$ cat src/rtl/instr_fetch_if.sv
// rtl/instr_fetch_if.sv - fetch-unit bus bundling the ROM, decoder, branch and start/done signals
//
// Purpose: carries every non-clock/non-reset signal of instr_fetch.
//   master: the fetch unit (drives rom_addr, instruction, instr_ROM_ctr, instr_valid, done)
//   slave : its environment (drives start, stall, branch_taken, branch_target, rom_data)
// Signals:
//   start          1     pulse: begin execution at address 0
//   stall          1     hold current PC/instruction this cycle
//   branch_taken   1     taken branch/jump resolved for the current instruction
//   branch_target  PC_W  absolute branch target
//   rom_data       IW    combinational instruction ROM read data
//   rom_addr       PC_W  ROM address (= pc)
//   instruction    IW    word to decoder (rom_data while running, else 0)
//   instr_ROM_ctr  PC_W  index of the presented instruction (= pc)
//   instr_valid    1     high while running
//   done           1     high after the run ends, until next start or reset
interface instr_fetch_if #(
  parameter int PC_W = 12,
  parameter int IW   = 9
);
  logic            start;
  logic            stall;
  logic            branch_taken;
  logic [PC_W-1:0] branch_target;
  logic [IW-1:0]   rom_data;
  logic [PC_W-1:0] rom_addr;
  logic [IW-1:0]   instruction;
  logic [PC_W-1:0] instr_ROM_ctr;
  logic            instr_valid;
  logic            done;

  modport master (
    input  start, stall, branch_taken, branch_target, rom_data,
    output rom_addr, instruction, instr_ROM_ctr, instr_valid, done
  );

  modport slave (
    output start, stall, branch_taken, branch_target, rom_data,
    input  rom_addr, instruction, instr_ROM_ctr, instr_valid, done
  );
endinterface

$ cat src/rtl/instr_fetch.sv
// rtl/instr_fetch.sv - program counter and fetch sequencer feeding the control decoder
//
// Purpose: walks the instruction ROM from address 0 after start, following taken
//   branches, until a halt word, an out-of-range branch or the last program word.
// Ports:
//   clk          in   rising-edge clock
//   reset        in   synchronous, active-high reset (wins over everything)
//   bus          master side of instr_fetch_if (ROM, decoder, branch, start/done)
//   cycle_count  out  [15:0] RUN cycles since last start, saturating
//                     (present only when FETCH_CYCLE_CNT_EN is defined)
module instr_fetch #(
  parameter int              PC_W      = 12,
  parameter int              IW        = 9,
  parameter int              PROG_LEN  = 4096,
  parameter logic [IW-1:0]   HALT_WORD = {IW{1'b1}}
) (
  input  logic               clk,
  input  logic               reset,
`ifdef FETCH_CYCLE_CNT_EN
  instr_fetch_if.master      bus,
  output logic [15:0]        cycle_count
`else
  instr_fetch_if.master      bus
`endif
);

  typedef enum logic [1:0] {
    S_IDLE,
    S_RUN,
    S_DONE
  } state_t;

  // One extra bit so PROG_LEN == 2**PC_W is representable in the compare.
  localparam logic [PC_W:0]   LEN_EXT = (PC_W+1)'(PROG_LEN);
  localparam logic [PC_W-1:0] LAST_PC = PC_W'(PROG_LEN - 1);
  localparam logic [PC_W-1:0] PC_ONE  = PC_W'(1);

  state_t          state;
  logic [PC_W-1:0] pc;
  logic            is_halt;
  logic            target_ok;

  assign is_halt   = (bus.rom_data == HALT_WORD);
  assign target_ok = ({1'b0, bus.branch_target} < LEN_EXT);

  assign bus.rom_addr      = pc;
  assign bus.instr_ROM_ctr = pc;
  // ROM is combinational, so the word follows pc within the same cycle.
  assign bus.instruction   = (state == S_RUN) ? bus.rom_data : '0;

  always_ff @(posedge clk) begin
    if (reset) begin
      state           <= S_IDLE;
      pc              <= '0;
      bus.instr_valid <= 1'b0;
      bus.done        <= 1'b0;
    end else begin
      case (state)
        S_IDLE, S_DONE: begin
          if (bus.start) begin
            state           <= S_RUN;
            pc              <= '0;
            bus.instr_valid <= 1'b1;
            bus.done        <= 1'b0;
          end
        end
        S_RUN: begin
          // A stall swallows any branch; the datapath re-asserts it afterwards.
          if (bus.stall) begin
            pc <= pc;
          end else if (is_halt ||
                       (bus.branch_taken && !target_ok) ||
                       (!bus.branch_taken && pc == LAST_PC)) begin
            // pc stays on the last issued word so ctr freezes there.
            state           <= S_DONE;
            bus.instr_valid <= 1'b0;
            bus.done        <= 1'b1;
          end else if (bus.branch_taken) begin
            pc <= bus.branch_target;
          end else begin
            pc <= pc + PC_ONE;
          end
        end
        default: begin
          state           <= S_IDLE;
          pc              <= '0;
          bus.instr_valid <= 1'b0;
          bus.done        <= 1'b0;
        end
      endcase
    end
  end

`ifdef FETCH_CYCLE_CNT_EN
  always_ff @(posedge clk) begin
    if (reset) begin
      cycle_count <= '0;
    end else if (state != S_RUN && bus.start) begin
      cycle_count <= '0;
    end else if (state == S_RUN && cycle_count != 16'hFFFF) begin
      cycle_count <= cycle_count + 16'd1;
    end
  end
`endif

endmodule
$ cat src/flat_wrapper.sv
// flat-port wrapper written by rule: the top's interface ports become plain ports
module instr_fetch_flat 
#(
  parameter int              PC_W      = 12,
  parameter int              IW        = 9,
  parameter int              PROG_LEN  = 4096,
  parameter logic [IW-1:0]   HALT_WORD = {IW{1'b1}}
)
  (clk, reset, bus_start, bus_stall, bus_branch_taken, bus_branch_target, bus_rom_data, bus_rom_addr, bus_instruction, bus_instr_ROM_ctr, bus_instr_valid, bus_done);
  instr_fetch_if #(.PC_W(PC_W), .IW(IW)) bus_i ();
  input  logic clk;
  input  logic reset;
  input wire logic [$bits(bus_i.start)-1:0] bus_start;
  input wire logic [$bits(bus_i.stall)-1:0] bus_stall;
  input wire logic [$bits(bus_i.branch_taken)-1:0] bus_branch_taken;
  input wire logic [$bits(bus_i.branch_target)-1:0] bus_branch_target;
  input wire logic [$bits(bus_i.rom_data)-1:0] bus_rom_data;
  output wire logic [$bits(bus_i.rom_addr)-1:0] bus_rom_addr;
  output wire logic [$bits(bus_i.instruction)-1:0] bus_instruction;
  output wire logic [$bits(bus_i.instr_ROM_ctr)-1:0] bus_instr_ROM_ctr;
  output wire logic [$bits(bus_i.instr_valid)-1:0] bus_instr_valid;
  output wire logic [$bits(bus_i.done)-1:0] bus_done;
  assign bus_i.start = bus_start;
  assign bus_i.stall = bus_stall;
  assign bus_i.branch_taken = bus_branch_taken;
  assign bus_i.branch_target = bus_branch_target;
  assign bus_i.rom_data = bus_rom_data;
  assign bus_rom_addr = bus_i.rom_addr;
  assign bus_instruction = bus_i.instruction;
  assign bus_instr_ROM_ctr = bus_i.instr_ROM_ctr;
  assign bus_instr_valid = bus_i.instr_valid;
  assign bus_done = bus_i.done;
  instr_fetch #(.PC_W(PC_W), .IW(IW), .PROG_LEN(PROG_LEN), .HALT_WORD(HALT_WORD)) u_core (.clk(clk), .reset(reset), .bus(bus_i));
endmodule
$ cat config.mk
export PLATFORM = asap7
export DESIGN_NAME = instr_fetch_flat
export DESIGN_NICKNAME = d
export VERILOG_FILES = /design/src/rtl/instr_fetch_if.sv /design/src/rtl/instr_fetch.sv /design/src/flat_wrapper.sv
export SDC_FILE = /design/constraint.sdc
export NUM_CORES = 1
export LEC_CHECK = 0
export ABC_AREA = 1
export ABC_CLOCK_PERIOD_IN_PS = 760
export BUFFER_PORTS_ARGS = -buffer_cell BUFx2_ASAP7_75t_R
export CAP_MARGIN = 30
export CORE_UTILIZATION = 29
export CORNER = TC
export DETAILED_ROUTE_END_ITERATION = 12
export PLACE_DENSITY = 0.53
export SLEW_MARGIN = 5
export SYNTH_ARGS = -nofsm -noshare
export SYNTH_HDL_FRONTEND = slang
export SYNTH_SLANG_ARGS = --single-unit
export TNS_END_PERCENT = 1
$ cat constraint.sdc
# times in ps, capacitances in fF
create_clock -name clk -period 760 [get_ports clk]
set_clock_uncertainty 20 [all_clocks]
set_input_delay 38 -clock clk [delete_from_list [all_inputs] [get_ports clk]]
set_output_delay 38 -clock clk [all_outputs]
set_load 5 [all_outputs]
== Word level (Yosys, flattened, before mapping) ==
Cells that the tools add are included.
W data, S select, Z words.

* Register bits: 16
* Word-level logic and storage cells: 38
* Input port bits: 26
* Output and inout bits: 35

* Mux-type cells: 18
* Reductions and logical operators: 7
* Equal/unequal tests: 8
* Add/sub/neg operators: 1

{| class="wikitable"
|+ Operator list
! cell !! count
|-
| $mux W12 || 4
|-
| $pmux W12 S2 || 1
|-
| $add A12 B1 Y12 const B || 1
|-
| $eq A12 B12 Y1 const B || 1
|-
| $eq A9 B9 Y1 const B || 1
|-
| $mux W9 || 1
|-
| $ne A2 B2 Y1 const B || 4
|-
| $mux W1 || 6
|-
| $mux W2 || 3
|-
| $reduce_and A3 Y1 || 2
|-
| $pmux W1 S2 || 2
|-
| $pmux W2 S2 || 1
|-
| $eq A2 B1 Y1 const B || 1
|-
| $eq A2 B2 Y1 const B || 1
|-
| $logic_not A2 Y1 || 1
|-
| $reduce_or A2 Y1 || 1
|-
| $logic_and A1 B1 Y1 || 1
|-
| $logic_not A1 Y1 || 1
|-
| $logic_or A1 B1 Y1 || 1
|}

== Depth between registers and ports, before layout ==
Gate-level depths: netlist (run 1).

* Word-level depth: 6
* Gate-level depth with buffers: 9
* Depth with buffers taken out: 9

== Worst setup path before layout (run 1) ==
OpenSTA, ideal clock, no wires.

* Path type: register to register
* Start point: register u_core.pc[0] (netlist: u_core.bus.instr_ROM_ctr[0])
* End point: register u_core.pc[9] (netlist: u_core.bus.instr_ROM_ctr[9])
* Library setup time: 20.4 ps
* Arrival time: 249.4 ps
* Buffers on the path: 0
* Path slack: 470.2 ps
* Required time: 719.6 ps
* Clock period less this slack: 289.8 ps
* Stages on the path, launching flop included: 9
* Cell sequence: DFFHQNx1 -> NOR2x2 -> NAND2x2 -> NOR2x2 -> NAND3x1 -> AOI21x1 -> NOR2x2 -> OAI21x1 -> NOR2x2

* Word-level cells in the longest chain between the ends: 5
* Elaborated cells on any way between the ends: 10
* Those cells by class: 1 x add/sub; 2 x eq/ne; 4 x mux; 3 x reduce/logical

{| class="wikitable"
|+ RTL lines
! what !! line !! source
|-
| from (decl) || instr_fetch.sv:39 || <nowiki>logic [PC_W-1:0] pc;</nowiki>
|-
| from (signal assigned) || instr_fetch.sv:70 || <nowiki>pc <= pc;</nowiki>
|-
| from (signal assigned) || instr_fetch.sv:79 || <nowiki>pc <= bus.branch_target;</nowiki>
|-
| from (signal assigned) || instr_fetch.sv:81 || <nowiki>pc <= pc + PC_ONE;</nowiki>
|-
| $add A12 B1 Y12 or $eq A12 B12 Y1 (tied branches) || instr_fetch.sv:81, instr_fetch.sv:73 ||
|-
| $mux W12 or $logic_and A1 B1 Y1 (tied branches) || instr_fetch.sv:78, instr_fetch.sv:73 ||
|-
| $mux W12 or $logic_or A1 B1 Y1 (tied branches) || instr_fetch.sv:71, instr_fetch.sv:72 ||
|-
| $mux W12 or $ne A2 B2 Y1 (tied branches) || -- ||
|-
| $pmux W12 S2 or $reduce_and A3 Y1 (tied branches) || -- ||
|}

Parallel ways exist; a longest one is shown, timed or not. The select of a mux whose other input is x is not followed.
A chain may end at the register's enable or synchronous reset.

==> results of run 1 <==
## power by group
group	leakage, nW	switching, mW	internal (mW)	total (mW)
Clock	0.341	0.00787	0.00647	0.0143
Sequential	3.10	0.000939	0.0230	0.0239
Combinational	18.4	0.0149	0.00925	0.0242
Total	21.8	0.0237	0.0387	0.0624
## cell usage after synthesis, drive strengths merged
library cell	number
NAND3	4
AND2	3
OA21	17
AOI21	16
INV	20
OAI21	19
NOR2	16
AO21	3
DFFHQN	14
NAND2	24
AND3	11
XOR2	7
NOR3	1
BUF	22
## layout make-up
cell class	count	area, um2
Fill cell	362	41.8
Multi-Input combinational cell	121	13.0
Timing Repair Buffer	61	4.58
Sequential cell	14	4.08
Tap cell	60	1.75
Inverter	20	0.948
Clock buffer	4	0.335
## path summary, 6_finish.rpt
path | startpoint | endpoint | slack (ps)
worst max-delay path | u_core.bus.done | u_core.bus.instr_ROM_ctr[9] | 355
worst min-delay path | bus_start | u_core.bus.instr_valid | 10
worst max register to register | u_core.bus.done | u_core.bus.instr_ROM_ctr[9] | 355
worst min register to register | u_core.bus.instr_valid | u_core.bus.instr_valid | 50
## sequential cells by signal (all words and copies together), names as in the netlist
register / count
u_core.bus.instr_ROM_ctr: 12
u_core.bus.instr_valid: 1
u_core.bus.done: 1
## logic make-up after synthesis
family	Yosys count
xor gates and xnor gates	7
DFF	14
AOI/OAI and AO/OA	55
and+or+nand+nor	59
buffers and inverters	42
## routing by layer
layer	part of all wire, %	track usage, %	vias to the layer above
M1	-	-	645
M2	40	12.0	797
M3	43	9.14	84
M4	8.7	2.23	42
M5	8.7	2.61	0
M6	0	0	0
M7	0	0	-
## critical path: stages, from the launching register on
cell	delay, ps
DFFHQNx1	88
INVx3	19
NOR2x1	54
AO21x1	102
NOR2x2	72
OAI21x1	31
NOR2x2	12
## through the flow
stage                     cell area, um2  utilization [%]  worst slack (ps)  hold slack, ps
after floorplan                     19.8                -               470            36.9
after global placement              24.2             36.4               357            49.5
after detailed placement            24.2             36.4               356            49.6
after CTS                           24.5             36.9               351            8.63
after global routing                24.7             37.2               333            10.8
final                               24.7             37.2               355            9.85
==> results.tsv, run 1 <==
metric	value	unit
wire_per_inst	1.57	um
synth-compound-area-share	30.8	%
yosysWarningCount	1	
htree_num_levels	1	
synth_nets	203	
cts-root-buf	BUFx2	
vdd_ir_drop_max	536	uV
gr-total-overflow	0	
fin_crit_sh	53.3	%
period_minus_slack	405	ps
drt-m2-wl	174	um
setup_violations	0	
min_path_type	in -> reg	
outcome	finished clean	
drive_above_1_share	45.9	%
cp-end-kind	flip-flop	
areaGrowthSynthToFinish	25.1	%
first_iter_violations	24	
cts-resized-gates	0	
cts.path.max_buffers	2	
wirelength	439	um
die_y	10.3	um
netlist.area_leader.share	20.7	%
netlist_area	19.8	um2
place_hpwl	356	um
mostFrequentLayoutCells	BUFx2 (63), NAND2x1 (23), OAI21x1 (19)	
numPortBuffers	60	
gr-usage-all-layers	5.28	%
synthAdderAreaFrac	0	%
vias_per_cell	5.60	
synth_area_leader_cell	DFFHQNx1	
wl_m4	38	um
grt_max_degree	16	
ant_nets	0	
final_common_cell	BUFx2	
start_kind	flip-flop	
coreArea	66.5	um2
cp.arrival	428	ps
fmax	2470	MHz
rsz0062_at_grt	no	
ys_ff_latch	14	
num_io_pins	61	
hold_buffers	0	
dr_total_vias	1568	
critical_path_class	reg -> reg	
synth_comb_area_leader	compound AO/OA/AOI/OAI gates	
clock_latency	44	ps
synth.top_cells.by_area	DFFHQNx1 (21%), OAI21x1 (11%), NAND2x1 (10%)	
cts_tree	built	
yosys.area_share.xor_xnor	5.68	%
cp.required	783	ps
grt_pass1_wl	680	um
first_pass_iters	3	
drv_slew	0	
power_leakage	21.8	nW
setup_tns	0	ps
start_util	29.7	%
ys_types	20	
crit_fanout	15	
finalHoldViolCount	0	
min_path_cells	4	
power.total	0.0624	mW
r2r_cells	6	
synth_simple_gate_area_share	29.4	%
die_w	10.3	um
clock-sinks	14	
num_antenna_cells	0	
relSlewSlack	43.7	%
syn-instance-count	177	
power.density	2530	nW/um2
row_count	30	
die_area	105	um2
worst_slew_pin_slew	180	ps
path_clk_slew	28	ps
nets	247	
postCtsSetupRepairBufs	0	
wl_m3	187	um
avgSynthCellArea	0.112	um2
dp.cells	275	
cts_buffers	3	
grt_pass1_vias	1521	
ys_seq_area_share	20.7	%
cap_violations	0	
fin_cells	280	
gp_congestion	0.522	
drc	0	
(Power assumes the default switching activity.)
==> inputs of run 2 (changes only) <==
- ABC_CLOCK_PERIOD_IN_PS: 760 -> 423
- clock period: 760 -> 423 ps (I/O delays scaled with it)
==> results.tsv, run 2 (synthesis gave the netlist of run 1 again) <==
metric	value	unit	change
place_hpwl	359	um	+0.81%
r2r_cells	7		+1
start_kind	flip-flop		
dr_total_vias	1536		-2.0%
ant_nets	0		unchanged
grt_pass1_vias	1594		+4.8%
critical_path_class	reg -> reg		
power.total	0.113	mW	+80%
worst_slew_pin_slew	116	ps	-64.3 ps
cts_buffers	3		unchanged
min_to	u_core.bus.instr_ROM_ctr[10]		
vdd_ir_drop_max	1350	uV	+150%
drv_slew	0		unchanged
clock_latency	43	ps	about the same
rsz0062_at_grt	no		
cts-root-buf	BUFx2		
die_y	10.3	um	unchanged
drc	0		unchanged
setup_tns	0	ps	unchanged
final_common_cell	BUFx2		
grt_pass1_wl	668	um	-1.8%
gp_congestion	0.489		-6.4%
start_util	29.7	%	unchanged
cap_violations	0		unchanged
path_clk_slew	28	ps	about the same
holdWs	0.437	ps	-9.41 ps
reg2reg_to	u_core.bus.instr_ROM_ctr[9]		
min_path_type	in -> reg		
rr_startpoint	u_core.bus.instr_valid		
finalHoldViolCount	0		unchanged
min_path_cells	5		+1
grt_max_degree	15		-1
wirelength	425	um	-3.2%
cts_tree	built		
hold_start	bus_branch_target[10]		
power_leakage	22.0	nW	+0.61%
place_ws	100	ps	-255 ps
numPortBuffers	60		unchanged
first_pass_iters	2		-1
cts-resized-gates	0		unchanged
relSlewSlack	63.8	%	+20 points
mostFrequentLayoutCells	BUFx2 (66), NAND2x1 (23), OAI21x1 (19)		
cp-end-kind	flip-flop		
htree_num_levels	1		unchanged
largest_reg_flops	12		unchanged
clock-sinks	14		unchanged
period_minus_slack	322	ps	-83.0 ps
nets	253		+2.4%
crit_fanout	11		-4
num_io_pins	61		unchanged
power.density	4490	nW/um2	+78%
cp.required	444	ps	-338 ps
rrSetupSlack	101	ps	-254 ps
die_w	10.3	um	unchanged
drive_above_1_share	47.3	%	+1.4 points
dp.cells	279		+1.5%
first_iter_violations	29		+21%
wire_per_inst	1.49	um	-5.2%
setup_slack	101	ps	-254 ps
fin_cells	286		+2.1%
fmax	3110	MHz	+26%
die_area	105	um2	unchanged
coreArea	66.5	um2	unchanged
vias_per_cell	5.37		-4.1%
gr-usage-all-layers	5.13	%	-0.15 points
cts.path.max_buffers	2		unchanged
outcome	finished clean		
fin_crit_sh	76.1	%	+23 points
cp.arrival	343	ps	-84 ps
num_antenna_cells	0		unchanged
areaGrowthSynthToFinish	26.9	%	
gr-total-overflow	0		unchanged
setup_violations	0		unchanged
row_count	30		unchanged
-- run 2: cell count changes in the layout (fill, tap and decap cells not counted), sizes merged --
cell | previous run | this run
BUF | 65 | 71
-- run 2: per-stage QoR --
step	utilization, %	cell area, um2
finish	37.7	25.1
global route	37.7	25.1
CTS	37.7	25.1
detailed placement	36.9	24.5
global placement	36.9	24.5
floorplan	-	19.8
-- run 2: repair_timing --
item	4_1_cts	5_1_grt
setup buffers	0	0
hold endpoints to repair	13	0
hold buffers	3	0
-- run 2: final cells by class --
class                           count  area [um2]
Sequential cell                    14        4.08
Timing Repair Buffer               67        4.94
Clock buffer                        4       0.335
Inverter                           20       0.948
Fill cell                         373        41.4
Tap cell                           60        1.75
Multi-Input combinational cell    121        13.0
-- run 2: worst max-delay path by stage --
stage,from,endpoint,slack [ps],depth (start not counted)
5_1_grt,u_core.bus.instr_valid,u_core.bus.instr_ROM_ctr[9],90,7
6_report,u_core.bus.instr_valid,u_core.bus.instr_ROM_ctr[9],101,7
4_1_cts,u_core.bus.instr_valid,u_core.bus.instr_ROM_ctr[9],99,7
2_1_floorplan,u_core.bus.instr_ROM_ctr[0],u_core.bus.instr_ROM_ctr[9],133,8
3_5_place_dp,u_core.bus.instr_valid,u_core.bus.instr_ROM_ctr[9],100,7
3_3_place_gp,u_core.bus.instr_valid,u_core.bus.instr_ROM_ctr[9],107,7
-- run 2: layer usage --
metal  global-route usage, %  routed length [um]
M7                         0                   0
M5                      2.15                  32
M2                      11.0                 173
M4                      2.31                  36
M6                         0                   0
M3                      9.66                 182
-- run 2: critical path, stage by stage (launching register included) --
cell	delay, ps
DFFHQNx1	62
INVx1	44
NOR2x1	27
AO21x1	65
BUFx3	46
AO21x1	27
NOR2x1	15
NOR2x2	12
-- run 2: power by group --
part	leakage [nW]	total (mW)	internal [mW]	switching (mW)
clock network	0.341	0.0250	0.0116	0.0134
registers	3.10	0.0429	0.0413	0.00164
logic	18.5	0.0447	0.0177	0.0270
total	22.0	0.113	0.0705	0.0420
